===== src/rtl/regbank_write_arbiter.sv =====
// Write-port arbiter for a register bank: picks one pending requester, drives a one-cycle write.
// Build option REGARB_FIXED_PRIO_EN: lowest index always wins and no rotating pointer exists.
module regbank_write_arbiter #(
  parameter int unsigned NREQ = 4,
  parameter int unsigned NREG = 8,
  parameter int unsigned AW   = 3,
  parameter int unsigned DW   = 6
) (
  input  logic                 clk,
  input  logic                 rst,
  input  logic [NREQ-1:0]      req,
  input  logic [NREQ*AW-1:0]   req_addr,
  input  logic [NREQ*DW-1:0]   req_data,
  output logic [NREQ-1:0]      ack,
  output logic [NREG-1:0]      chosen,
  output logic                 w_en,
  output logic [DW-1:0]        w_data,
  output logic                 busy,
  output logic                 err
);

  localparam int unsigned IW = (NREQ > 1) ? $clog2(NREQ) : 1;

  typedef enum logic [0:0] {StIdle, StWrite} state_e;

  state_e          state_q;
  logic [NREQ-1:0] ack_q;
  logic [NREG-1:0] chosen_q;
  logic            w_en_q;
  logic [DW-1:0]   w_data_q;
  logic            busy_q;
  logic            err_q;

  logic [IW-1:0]   win_id;
  logic            win_vld;
  logic [AW-1:0]   win_addr;
  logic [DW-1:0]   win_data;
  logic            addr_ok;
  int unsigned     base;
  int unsigned     idx;

`ifndef REGARB_FIXED_PRIO_EN
  logic [IW-1:0]   ptr_q;
  logic [IW-1:0]   id_q;
`endif

  // Scan starting at base; the first requester found wins.
  always_comb begin
    win_id   = '0;
    win_vld  = 1'b0;
    win_addr = '0;
    win_data = '0;
    idx      = 0;
`ifdef REGARB_FIXED_PRIO_EN
    base     = 0;
`else
    base     = 32'(ptr_q);
`endif
    for (int unsigned k = 0; k < NREQ; k++) begin
      idx = (base + k) % NREQ;
      if (req[idx] && !win_vld) begin
        win_vld  = 1'b1;
        win_id   = IW'(idx);
        win_addr = req_addr[idx*AW +: AW];
        win_data = req_data[idx*DW +: DW];
      end
    end
    addr_ok = 32'(win_addr) < NREG;
  end

  always_ff @(posedge clk or negedge rst) begin
    if (!rst) begin
      state_q  <= StIdle;
      ack_q    <= '0;
      chosen_q <= '0;
      w_en_q   <= 1'b0;
      w_data_q <= '0;
      busy_q   <= 1'b0;
      err_q    <= 1'b0;
`ifndef REGARB_FIXED_PRIO_EN
      ptr_q    <= '0;
      id_q     <= '0;
`endif
    end else begin
      case (state_q)
        StIdle: begin
          if (win_vld) begin
            state_q  <= StWrite;
            ack_q    <= NREQ'(1) << win_id;
            w_data_q <= win_data;
            busy_q   <= 1'b1;
            w_en_q   <= addr_ok;
            // Out-of-range address: acknowledge but suppress the bank write.
            chosen_q <= addr_ok ? (NREG'(1) << win_addr) : '0;
            err_q    <= !addr_ok;
`ifndef REGARB_FIXED_PRIO_EN
            id_q     <= win_id;
`endif
          end
        end
        StWrite: begin
          state_q  <= StIdle;
          ack_q    <= '0;
          chosen_q <= '0;
          w_en_q   <= 1'b0;
          w_data_q <= '0;
          busy_q   <= 1'b0;
          err_q    <= 1'b0;
`ifndef REGARB_FIXED_PRIO_EN
          ptr_q    <= (id_q == IW'(NREQ - 1)) ? '0 : id_q + 1'b1;
`endif
        end
        default: state_q <= StIdle;
      endcase
    end
  end

  assign ack    = ack_q;
  assign chosen = chosen_q;
  assign w_en   = w_en_q;
  assign w_data = w_data_q;
  assign busy   = busy_q;
  assign err    = err_q;

endmodule


===== config.mk =====
export PLATFORM = ihp-sg13g2
export DESIGN_NAME = regbank_write_arbiter
export DESIGN_NICKNAME = d
export VERILOG_FILES = /design/src/rtl/regbank_write_arbiter.sv
export SDC_FILE = /design/constraint.sdc
export NUM_CORES = 1
export LEC_CHECK = 0
export BUFFER_PORTS_ARGS = -buffer_cell sg13g2_buf_2
export CAP_MARGIN = 20
export CORE_MARGIN = 22
export CORE_UTILIZATION = 38
export CTS_BUF_LIST = sg13g2_buf_2
export CTS_CLUSTER_DIAMETER = 30
export CTS_CLUSTER_SIZE = 8
export DETAILED_ROUTE_END_ITERATION = 16
export PLACE_DENSITY_LB_ADDON = 0.2
export SLEW_MARGIN = 0
export SYNTH_ARGS = -nofsm -noshare
export SYNTH_HDL_FRONTEND = slang
export SYNTH_SLANG_ARGS = --single-unit

===== constraint.sdc =====
create_clock -name clk -period 2.72 [get_ports clk]
set_input_delay 0.272 -clock clk [delete_from_list [all_inputs] [get_ports clk]]
set_output_delay 0.272 -clock clk [all_outputs]
set_load 0.05 [all_outputs]

Yosys cells after proc, flatten, opt, wreduce, memory -nomap -nowiden
Index checks and enable logic that the tools add are counted.
{"block": "word_totals", "n_memories": 0, "latchBits": 0, "in_bits": 42, "mem_bits_ro": 0, "out_inout_bits": 21, "mem_bits_rw": 0, "ff_bits": 25}
{"block": "op_classes", "n_bitwise": 1, "n_reduce_logical": 7, "add_sub_neg": 4, "order_cmp": 4, "mul": 8, "div": 0, "shifts": 10, "eq_ne": 2, "n_mux": 37}
{"op": "24-bit by 6-bit indexed part select with 6-bit output", "n": 4}
{"op": "12-bit by 5-bit indexed part select with 3-bit output", "n": 4}
{"op": "2-bit by 2-bit multiplier with 4-bit output, second input constant", "n": 8}
{"op": "6-bit two-way mux", "n": 5}
{"op": "8-bit case mux with 2 select lines", "n": 1}
{"op": "2-bit by 3-bit less-than comparator with 1-bit output, second input constant", "n": 4}
{"op": "3-bit two-way mux", "n": 4}
{"op": "6-bit case mux with 2 select lines", "n": 1}
{"op": "1-bit two-way mux", "n": 11}
{"op": "2-bit two-way mux", "n": 5}
{"op": "1-bit binary-select mux with 2-bit select", "n": 4}
{"op": "8-bit two-way mux", "n": 1}
{"op": "4-bit case mux with 2 select lines", "n": 1}
{"op": "1-bit by 3-bit left shift with 8-bit output, first input constant", "n": 1}
{"op": "1-bit case mux with 2 select lines", "n": 3}
{"op": "2-bit by 1-bit adder with 2-bit output, second input constant", "n": 2}
{"op": "2-bit adder, second input constant", "n": 2}
{"op": "4-bit two-way mux", "n": 1}
{"op": "1-bit by 2-bit left shift with 4-bit output, first input constant", "n": 1}
{"op": "1-bit logical AND", "n": 3}
{"op": "1-bit logical NOT", "n": 3}
{"op": "2-bit equality test, second input constant", "n": 1}
{"op": "2-bit inequality test, second input constant", "n": 1}
{"op": "2-bit AND reduction", "n": 1}
{"op": "1-bit NOT", "n": 1}

Depth between registers and ports, before layout
Gate-level depths: netlist (run 1).
{"block": "logic_depth", "depth_word": 15, "depth_mapped": 8, "depth_no_buf": 6}

Least setup slack after synthesis (run 1)
OpenSTA, ideal clock, no wires.
{"block": "synth_path", "path_kind": "input to register", "from": "in req[3]", "to": "reg chosen_q[1] (netlist: chosen[1])", "path_slack_ns": 1.456, "path_stages": 7, "path_buffers": 1, "required_ns": 2.589, "setup_ns": 0.131, "arrival_ns": 1.133, "cell_sequence": "buf_8 and2_1 o21ai_1 a22oi_1 or4_1 or3_1 o21ai_1"}
{"block": "synth_between", "elab_chain_len": 15}
{"item": "start, declared", "line_no": "11", "text": "input logic [NREQ-1:0] req,"}
{"item": "1-bit binary-select mux with 2-bit select", "line_no": "61", "text": "if (req[idx] && !win_vld) begin"}
{"item": "1-bit two-way mux (implied by the code)", "line_no": "61"}
{"item": "1-bit two-way mux", "line_no": "61"}
{"item": "1-bit logical NOT", "line_no": "61"}
{"item": "1-bit logical AND", "line_no": "61"}
{"item": "1-bit two-way mux", "line_no": "61"}
{"item": "1-bit logical NOT", "line_no": "61"}
{"item": "1-bit logical AND", "line_no": "61"}
{"item": "1-bit two-way mux", "line_no": "61"}
{"item": "1-bit logical NOT", "line_no": "61"}
{"item": "1-bit logical AND", "line_no": "61"}
{"item": "3-bit two-way mux", "line_no": "61"}
{"item": "1-bit by 3-bit left shift with 8-bit output", "line_no": "94", "text": "chosen_q <= addr_ok ? (NREG'(1) << win_addr) : '0;"}
{"item": "8-bit two-way mux", "line_no": "87", "text": "if (win_vld) begin"}
{"item": "8-bit case mux with 2 select lines", "line_no": "85", "text": "case (state_q)"}
{"item": "end signal, assigned", "line_no": "94"}
{"item": "end, declared", "line_no": "28", "text": "logic [NREG-1:0] chosen_q;"}
Parallel ways exist; a longest one is shown, timed or not. The select of a mux whose other input is x is not followed.
A chain may end at the register's enable or synchronous reset.

Worst setup path after layout (run 1)
{"block": "layout_path", "from": "reg ptr_q[0]", "to": "reg w_data_q[4] (netlist: w_data[4])"}
{"block": "layout_between", "elab_chain_len": 14}
{"item": "start, declared", "line_no": "43", "text": "logic [IW-1:0] ptr_q;"}
{"item": "start signal, assigned", "line_no": "110", "text": "ptr_q <= (id_q == IW'(NREQ - 1)) ? '0 : id_q + 1'b1;"}
{"item": "branches (longest 14 deep; another with 2-bit by 2-bit multiplier with 4-bit output)"}
{"item": "end signal, assigned", "line_no": "90", "text": "w_data_q <= win_data;"}
{"item": "end, declared", "line_no": "30", "text": "logic [DW-1:0] w_data_q;"}
Parallel ways; which one is timed is not known. The select of a mux whose other input is x is not followed.

==> impl_metrics.csv, run 1 <==
group,metric,value,unit
outcome,outcome,"completed",
layout,nets,341,
grt,groute.usage.overall,5.51,%
power_and_ir_drop,power.total,1.66,mW
detailed_routing,routedLengthmetal2,3870,um
timing,clock_skew,8.48,ps
timing,rsz0062_at_grt,"no",
setup_path,cpPeakStageDelay,270,ps
layout,fin_area,0.00396,mm^2
place,gp_congestion,0.550,
run,maxCapViolCount,0,
detailed_routing,dr.pass1.iters,4,
setup_path,start_kind,"register",
detailed_routing,ant_nets,0,
logic_synthesis,synth_nets,267,
detailed_routing,vias_per_cell,6.10,
clock_network,cts_tree,"built",
min_path,hp-class,"primary input to asynchronous set/reset pin",
logic_synthesis,synth_top_cell_by_area,"dfrbpq_1",
layout,synthToLayoutAreaGrowth,17.4,%
logic_synthesis,yosys-top-cells-area,"dfrbpq_1, mux2_1, o21ai_1, nor2b_1, a22oi_1",
setup_path,critPathMaxFanout,8,
setup_path,worstPathCellList,"buf_1 -> buf_1 -> buf_1 -> buf_1 -> mux2_1 -> a221oi_1 -> o21ai_1 -> nor2b_1",
clock_network,clk_pin_slew,70,ps
logic_synthesis,synth-seq-area-share,34.8,%
grt,grt_pass1_wl,12100,um
detailed_routing,via_count,1813,
timing,fanout_violations,0,
detailed_routing,drt_wl_total,7510,um
layout,drive_above_1_share,23.9,%
timing,tns,0,ps
floorplan,pin_count,63,
logic_synthesis,ys_ff_latch,24,
place,placed_area,0.00392,mm^2
logic_synthesis,synth_cell_types,30,
grt,antenna_found_initial,0,
grt,grt_pass1_vias,1964,
setup_path,r2r_cells,8,
detailed_routing,wl_metal4,99,um
layout,n_fill_cell,523,
power_and_ir_drop,power_leakage,305,nW
logic_synthesis,ys_warn_count,1,
clock_network,htree_levels,2,
timing,worstMarginPinSlew,295,ps
setup_path,required,2800,ps
clock_network,root_buffer,"buf_2",
detailed_routing,wl_metal3,3540,um
timing,hold_viol_final,0,
detailed_routing,drcViolationCount,0,
floorplan,chipHeight,138,um
timing,fin_crit,1710,ps
setup_path,slowest_stage,"dfrbpq_1",
setup_path,end_kind,"register",
clock_network,cts_buffer_depth,2,
grt,grt_start_max_net_pins,9,
logic_synthesis,synth_area,0.00337,mm^2
layout,multiInputGateArea,0.00200,mm^2
place,dp_hpwl,6280,um
logic_synthesis,synthCells,225,
timing,fmaxAchievable,583,MHz
clock_network,ctsResizeCount,0,
floorplan,tapCellCount,0,
layout,regArea,0.00118,mm^2
power_and_ir_drop,p_per_area,420,mW/mm^2
floorplan,rows,24,
clock_network,clk_latency,200,ps
timing,max_slew_margin,88.2,%
floorplan,coreArea,0.00853,mm^2
clock_network,cts_buffers,5,
timing,fin_crit_sh,63.0,%
floorplan,fp.dieW,138,um
timing,slew_violations,0,
clock_network,cts.sinks,24,
grt,overflow,0,
place,io_buffer_count,61,
floorplan,die_area,0.0191,mm^2
timing,setup_viol,0,
clock_network,cts_hold_buf,0,
detailed_routing,drt_iter0_markers,154,
layout,antennaDiodeCount,0,
setup_path,critical_path_class,"register to register",
clock_network,cts_setup_buffers,0,
setup_path,arrival,1800,ps
power_and_ir_drop,ir_drop,2560,uV
logic_synthesis,synth.avg_cell_area,15.0,um^2
floorplan,initial_utilization,39.5,%
detailed_routing,wl_per_cell,25.3,um
logic_synthesis,yosysTopAreaCellShare,34.8,%
setup_path,path_common_cell,"buf_1",
routing by layer:
metal   vias up  share of wire (%)  global-route usage [%]
Metal4        0                1.3                       0
Metal5        -                  0                       0
Metal1      983                  -                       -
Metal2      801                 52                    13.5
Metal3       29                 47                    9.06
logic make-up (layout without fill, tap and decap cells):
group / after synthesis / count (layout) / synth area share, %
other: 1 / 1 / 0.215
muxes: 25 / 25 / 13.4
xor gates and xnor gates: 1 / 1 / 0.430
AOI/OAI and AO/OA: 67 / 67 / 20.7
buffers and inverters: 20 / 92 / 5.75
DFF: 24 / 24 / 34.8
and+or+nand+nor: 87 / 87 / 24.6
flip-flops by register name (all words and copies together) (netlist names):
signal   cells
ptr_q        2
busy         1
id_q         2
chosen       8
state_q      1
ack          4
w_data       6
cells in the mapped netlist, drive strengths merged:
cell type	number
or4	1
and3	1
nand2b	6
nand4	1
a221oi	10
xnor2	1
a21o	1
inv	4
nor2	20
tielo	1
a22oi	18
nor2b	23
o21ai	29
dfrbpq	24
nand3	1
nand2	10
buf	16
or3	2
and2	8
and4	1
or2	1
a21oi	9
nor4	2
nand3b	10
mux2	25
path summary, 6_finish.rpt:
path / startpoint / slack (ps) / to
max reg2reg: ptr_q[0]$_DFFE_PN0P_ / 1010 / w_data[4]$_DFFE_PN0P_
min reg2reg: chosen[5]$_DFFE_PN0P_ / 300 / chosen[5]$_DFFE_PN0P_
max: ptr_q[0]$_DFFE_PN0P_ / 1010 / w_data[4]$_DFFE_PN0P_
max in group asynchronous: rst / 1960 / id_q[1]$_DFFE_PN0P_
min: rst / 270 / ack[2]$_DFFE_PN0P_
min in group clk: chosen[5]$_DFFE_PN0P_ / 300 / chosen[5]$_DFFE_PN0P_
layout by cell type, fill, tap and decap left out:
cell,instances
tielo,1
a21oi_1,9
nand2_2,2
nand2b_1,6
nor2_1,20
or2_1,1
a221oi_1,10
inv_1,4
mux2_1,25
buf_2,66
and3_1,1
nor2b_1,22
nand2_1,8
and2_1,8
xnor2_1,1
o21ai_1,29
nand3b_1,10
a21o_1,1
buf_1,22
nand3_1,1
or4_1,1
or3_1,2
nand4_1,1
and4_1,1
a22oi_1,18
nor2b_2,1
dfrbpq_1,24
nor4_2,2
critical path, delay by kind of cell, from the launching register on:
kind                   cells  cell delay (ps)
multiplexers               1              200
AO/OA/AOI/OAI              2              250
buffers and inverters      4              800
AND/OR/NAND/NOR            1               70
flip-flops                 1              270
metrics by stage:
stage	hold WS, ps	cells	setup slack [ps]	utilization [%]
detailed placement	287	292	1040	45.9
floorplan	259	225	1460	-
finish	270	297	1010	46.4
CTS	268	297	1010	46.4
global route	250	297	885	46.4
global placement	285	292	1080	45.9
power by group:
part | total (mW) | internal [mW] | switching (mW)
Clock | 0.105 | 0.0368 | 0.0677
Sequential | 0.691 | 0.639 | 0.0524
Combinational | 0.866 | 0.364 | 0.502
Total | 1.66 | 1.04 | 0.623
final cells by class:
cell class	count	area share, %
flip-flops and latches	24	29.7
tie cells	1	0.183
inverters	4	0.550
repair buffers	83	18.0
clock buffers	5	1.15
multi-input cells	180	50.4
Note: power is estimated with default switching activity, not from simulation.
==> run 2, diff against run 1 <==
Clock period 2.72 ns to 1.45 ns, I/O delays scaled along.
==> run 2 against run 1 <==
  * Combinational power rose by 110%
  * Sequential cell count stayed put
  * Die area stayed put
  * Count of clock-buffer cells in the layout unchanged
  * Via count grew 2.3%
  * Sequential power rose by 88%
  * Hold slack worse by 100 ps
  * Worst setup slack got worse by 900 ps
  * Register-to-register slack got worse by 900 ps
==> impl_metrics.csv, run 2 (synthesis gave the netlist of run 1 again) <==
group,metric,value,unit
power_and_ir_drop,ir_drop,13700,uV
clock_network,cts.sinks,24,
setup_path,end_kind,"register",
grt,grt_pass1_wl,11900,um
grt,grt_start_max_net_pins,9,
floorplan,rows,24,
detailed_routing,via_count,1855,
setup_path,path_common_cell,"buf_8",
floorplan,coreArea,0.00853,mm^2
timing,fmaxAchievable,746,MHz
setup_path,cpLargestDelayFamily,"buffers and inverters",
clock_network,clk_latency,200,ps
timing,clock_skew,4.53,ps
power_and_ir_drop,switchingPower,1.20,mW
layout,nets,360,
detailed_routing,wl_per_cell,24.2,um
run,maxCapViolCount,0,
layout,antennaDiodeCount,0,
detailed_routing,drt_wl_total,7650,um
clock_network,cts_buffer_depth,2,
power_and_ir_drop,switching_share,36.2,%
grt,antenna_found_initial,0,
power_and_ir_drop,p_int,2.11,mW
grt,grt_pass1_vias,2047,
timing,fin_crit,1340,ps
power_and_ir_drop,power_leakage,287,nW
timing,rsz0062_at_grt,"no",
setup_path,required,1530,ps
layout,final_cell_mix,"buf_2, buf_1, o21ai_1",
detailed_routing,drcViolationCount,0,
layout,largest_reg_flops,8,
floorplan,chipHeight,138,um
grt,groute.usage.overall,5.44,%
floorplan,initial_utilization,39.5,%
detailed_routing,vias_per_cell,5.87,
timing,hold_slack,168,ps
timing,slew_violations,0,
power_and_ir_drop,power.total,3.31,mW
timing,worstMarginPinSlew,270,ps
floorplan,tapCellCount,0,
place,dp_hpwl,6370,um
setup_path,critPathMaxFanout,8,
layout,synthToLayoutAreaGrowth,23.9,%
clock_network,cts_buffers,5,
timing,max_slew_margin,89.2,%
timing,fin_crit_sh,92.5,%
layout,stdcell_count,316,
place,io_buffer_count,61,
setup_path,cpPeakStageDelay,250,ps
setup_path,start_kind,"register",
layout,final_common_cell,"buf_2",
floorplan,fp.dieW,138,um
setup_path,arrival,1420,ps
layout,drive_above_1_share,26.3,%
clock_network,root_buffer,"buf_2",
floorplan,die_area,0.0191,mm^2
detailed_routing,drt_iter0_markers,86,
setup_path,worstPathCellList,"buf_8 -> buf_4 -> buf_8 -> nor2b_1 -> a21oi_1 -> a221oi_1 -> nor4_2 -> buf_1 -> nand3_1 -> o21ai_1",
clock_network,cts_tree,"built",
timing,setup_viol,0,
timing,fanout_violations,0,
place,gp_congestion,0.551,
outcome,outcome,"completed",
clock_network,clk_pin_slew,70,ps
grt,overflow,0,
setup_path,slowest_stage,"nor4_2",
detailed_routing,ant_nets,0,
timing,hold_viol_final,0,
place,dp_cells,306,
min_path,hp-class,"primary input to asynchronous set/reset pin",
floorplan,pin_count,63,
power_and_ir_drop,pwr-share-seq,39.3,%
setup_path,critical_path_class,"register to register",
power_and_ir_drop,p_comb_share,54.8,%
power_and_ir_drop,p_per_area,793,mW/mm^2
detailed_routing,dr.pass1.iters,4,
power_and_ir_drop,p_clk_share,5.9,%
clock_network,htree_levels,2,
setup_path,crit_buf_inv,4,
-- run 2: changes by cell type in the layout (fill, tap and decap cells not counted), sizes merged --
cell,before,now
buf,88,107
-- run 2: worst register-to-register path: stages (launching register included) --
cell	delay [ps]
dfrbpq_2	230
buf_8	90
buf_4	100
buf_8	80
nor2b_1	30
a21oi_1	70
a221oi_1	60
nor4_2	250
buf_1	130
nand3_1	80
o21ai_1	90
-- run 2: per-layer routing --
metal	vias up	wire length [um]	part of all wire, %	global-route usage [%]
Metal1	1020	-	-	-
Metal2	823	3990	52	13.0
Metal3	12	3620	47	9.23
Metal4	0	50	0.65	0
Metal5	-	0	0	0
-- run 2: final timing paths --
check | start | depth (start not counted) | endpoint | slack, ps
max | ptr_q[0]$_DFFE_PN0P_ | 10 | chosen[0]$_DFFE_PN0P_ | 110
min | rst | 1 | busy$_DFFE_PN0P_ | 170
max reg2reg | ptr_q[0]$_DFFE_PN0P_ | 10 | chosen[0]$_DFFE_PN0P_ | 110
min reg2reg | chosen[5]$_DFFE_PN0P_ | 2 | chosen[5]$_DFFE_PN0P_ | 300
max in group asynchronous | rst | 2 | chosen[5]$_DFFE_PN0P_ | 1000
min in group clk | chosen[5]$_DFFE_PN0P_ | 2 | chosen[5]$_DFFE_PN0P_ | 300
-- run 2: repair_timing --
item,CTS,global route
resized for setup,2,4
setup buffers,0,5
pin swaps,0,4
setup endpoints to repair,3,13
hold buffers,0,0
-- run 2: metrics by stage --
stage	TNS (ps)	setup WS, ps	area, um^2	utilization, %
5_1_grt	0	6.79	4180	49.0
4_1_cts	0	21.3	4120	48.3
6_report	0	109	4180	49.0
2_1_floorplan	0	233	3370	-
3_5_place_dp	-258	-101	4070	47.7
3_3_place_gp	0	81.3	4070	47.6
-- run 2: power groups by stage --
| stage | clock (mW) | combinational [mW] | sequential (mW) |
|---|---|---|---|
| finish | 0.195 | 1.82 | 1.30 |
| floorplan | 0 | 1.02 | 1.56 |
| global placement | 0 | 1.74 | 1.31 |
| detailed placement | 0 | 1.76 | 1.32 |
| global route | 0.223 | 1.97 | 1.32 |
| CTS | 0.203 | 1.77 | 1.31 |
-- run 2: area by class of cell --
cell class | instances | area [um^2]
Timing Repair Buffer | 102 | 929
Tie cell | 1 | 7.26
Fill cell | 545 | 4350
Clock buffer | 5 | 45.4
Inverter | 4 | 21.8
Multi-Input combinational cell | 180 | 2000
Sequential cell | 24 | 1180
==> run 3, diff against run 2 <==
Settings changed: SETUP_SLACK_MARGIN set to 0.15.
==> run 3 against run 2 <==
  * Core utilization up 0.83 points
  * Sequential cell count stayed put
  * Die area unchanged
  * Count of clock-buffer cells in the layout unchanged
==> impl_metrics.csv, run 3 (synthesis gave the netlist of run 1 again) <==
group,metric,value,unit
outcome,outcome,"completed",
timing,rsz0062_at_grt,"yes",
power_and_ir_drop,power.total,3.38,mW
detailed_routing,routedLengthmetal2,4060,um
power_and_ir_drop,switchingPower,1.22,mW
detailed_routing,drt_wl_total,7740,um
layout,final_cell_mix,"buf_2, buf_1, o21ai_1",
detailed_routing,wl_metal3,3630,um
timing,slew_violations,0,
grt,grt_start_max_net_pins,9,
timing,fanout_violations,0,
timing,fin_crit_sh,90.1,%
clock_network,cts_buffers,5,
timing,hold_viol_final,0,
clock_network,root_buffer,"buf_2",
layout,antennaDiodeCount,0,
detailed_routing,drcViolationCount,0,
grt,overflow,0,
detailed_routing,drt_iter0_markers,78,
floorplan,rows,24,
run,maxCapViolCount,0,
grt,groute.usage.overall,5.49,%
grt,grt_pass1_vias,2078,
timing,fmaxAchievable,765,MHz
setup_path,crit_buf_inv,5,
floorplan,pin_count,63,
floorplan,fp.dieW,138,um
min_path,hp-class,"primary input to asynchronous set/reset pin",
power_and_ir_drop,p_per_area,794,mW/mm^2
detailed_routing,wl_metal4,52,um
setup_path,worstPathCellList,"buf_8 -> buf_4 -> buf_8 -> buf_4 -> buf_4 -> mux2_1 -> a221oi_1 -> o21ai_1 -> nor2b_1",
detailed_routing,vias_per_cell,5.83,
clock_network,cts_tree,"built",
place,dp_hpwl,6370,um
place,gp_congestion,0.551,
clock_network,clk_latency,200,ps
clock_network,cts.sinks,24,
layout,largest_reg_flops,8,
timing,worstMarginPinSlew,273,ps
detailed_routing,wl_per_cell,24.0,um
place,io_buffer_count,61,
clock_network,cts_buffer_depth,2,
layout,drive_above_1_share,28.5,%
floorplan,die_area,0.0191,mm^2
floorplan,initial_utilization,39.5,%
timing,setup_viol,0,
detailed_routing,dr.pass1.iters,4,
detailed_routing,via_count,1882,
clock_network,htree_levels,2,
floorplan,tapCellCount,0,
power_and_ir_drop,p_int,2.16,mW
floorplan,coreArea,0.00853,mm^2
setup_path,slowest_stage,"dfrbpq_2",
timing,fin_crit,1310,ps
setup_path,critical_path_class,"register to register",
setup_path,end_kind,"register",
grt,antenna_found_initial,0,
setup_path,required,1540,ps
power_and_ir_drop,switching_share,36.1,%
clock_network,clk_pin_slew,60,ps
setup_path,start_kind,"register",
place,dp_slack,-101,ps
layout,n_fill_cell,538,
power_and_ir_drop,pwr-share-seq,38.3,%
power_and_ir_drop,p_clk_share,5.8,%
timing,max_slew_margin,89.1,%
power_and_ir_drop,ir_drop,9190,uV
power_and_ir_drop,p_comb_share,55.9,%
setup_path,cpPeakStageDelay,220,ps
grt,grt_pass1_wl,12100,um
setup_path,critPathMaxFanout,8,
layout,final_common_cell,"buf_2",
detailed_routing,ant_nets,0,
setup_path,path_common_cell,"buf_4",
layout,synthToLayoutAreaGrowth,26.0,%
power_and_ir_drop,power_leakage,284,nW
setup_path,rrSetupSlack,140,ps
setup_path,arrival,1390,ps
timing,clock_skew,7.39,ps
floorplan,chipHeight,138,um
timing,worst_slack,144,ps
setup_path,cpLargestDelayFamily,"buffers and inverters",
layout,nets,367,
[run 3: cell types whose count changed in the layout (fill, tap and decap cells not counted), sizes merged]
cell / delta
buf: +7
[run 3: through the flow]
step	TNS (ps)	instance area (um^2)	cells	util (%)	hold slack, ps
2_1_floorplan	0	3370	225	-	242
3_3_place_gp	0	4070	305	47.6	285
3_5_place_dp	-258	4070	306	47.7	285
4_1_cts	0	4210	318	49.3	167
5_1_grt	0	4250	323	49.8	157
6_report	0	4250	323	49.8	169
[run 3: power by group through the flow]
| stage | clock [mW] | combinational (mW) | sequential, mW |
|---|---|---|---|
| 2_1_floorplan | 0 | 1.02 | 1.56 |
| 3_3_place_gp | 0 | 1.74 | 1.31 |
| 3_5_place_dp | 0 | 1.76 | 1.32 |
| 4_1_cts | 0.203 | 1.85 | 1.30 |
| 5_1_grt | 0.223 | 2.04 | 1.31 |
| 6_report | 0.195 | 1.89 | 1.29 |
[run 3: timing repair]
action / in CTS / in global routing
setup endpoints to repair: 14 / 14
resized for setup: 10 / 4
setup buffers: 7 / 5
gates cloned: 0 / 0
hold buffers: 0 / 0
pin swaps: 7 / 9
[run 3: final timing paths]
check                                 startpoint                     to  depth (start not counted)
min reg2reg                chosen[5]$_DFFE_PN0P_  chosen[5]$_DFFE_PN0P_                          2
min in group clk           chosen[5]$_DFFE_PN0P_  chosen[5]$_DFFE_PN0P_                          2
min                                          rst     ack[2]$_DFFE_PN0P_                          1
max in group asynchronous                    rst  chosen[5]$_DFFE_PN0P_                          2
max reg2reg                 ptr_q[0]$_DFFE_PN0P_  w_data[3]$_DFFE_PN0P_                          9
max                         ptr_q[0]$_DFFE_PN0P_  w_data[3]$_DFFE_PN0P_                          9
[run 3: final cells by class]
class | instances | area, um^2 | area share, %
Multi-Input combinational cell | 180 | 2000 | 47.2
Sequential cell | 24 | 1180 | 27.7
Timing Repair Buffer | 109 | 991 | 23.3
Clock buffer | 5 | 45.4 | 1.07
Inverter | 4 | 23.6 | 0.555
Tie cell | 1 | 7.26 | 0.171
[run 3: metal layers]
layer / part of all wire [%] / up-vias / GRT usage, %
Metal4: 0.67 / 0 / 0
Metal1: - / 1033 / -
Metal5: 0 / - / 0
Metal2: 52 / 833 / 13.1
Metal3: 47 / 16 / 9.32
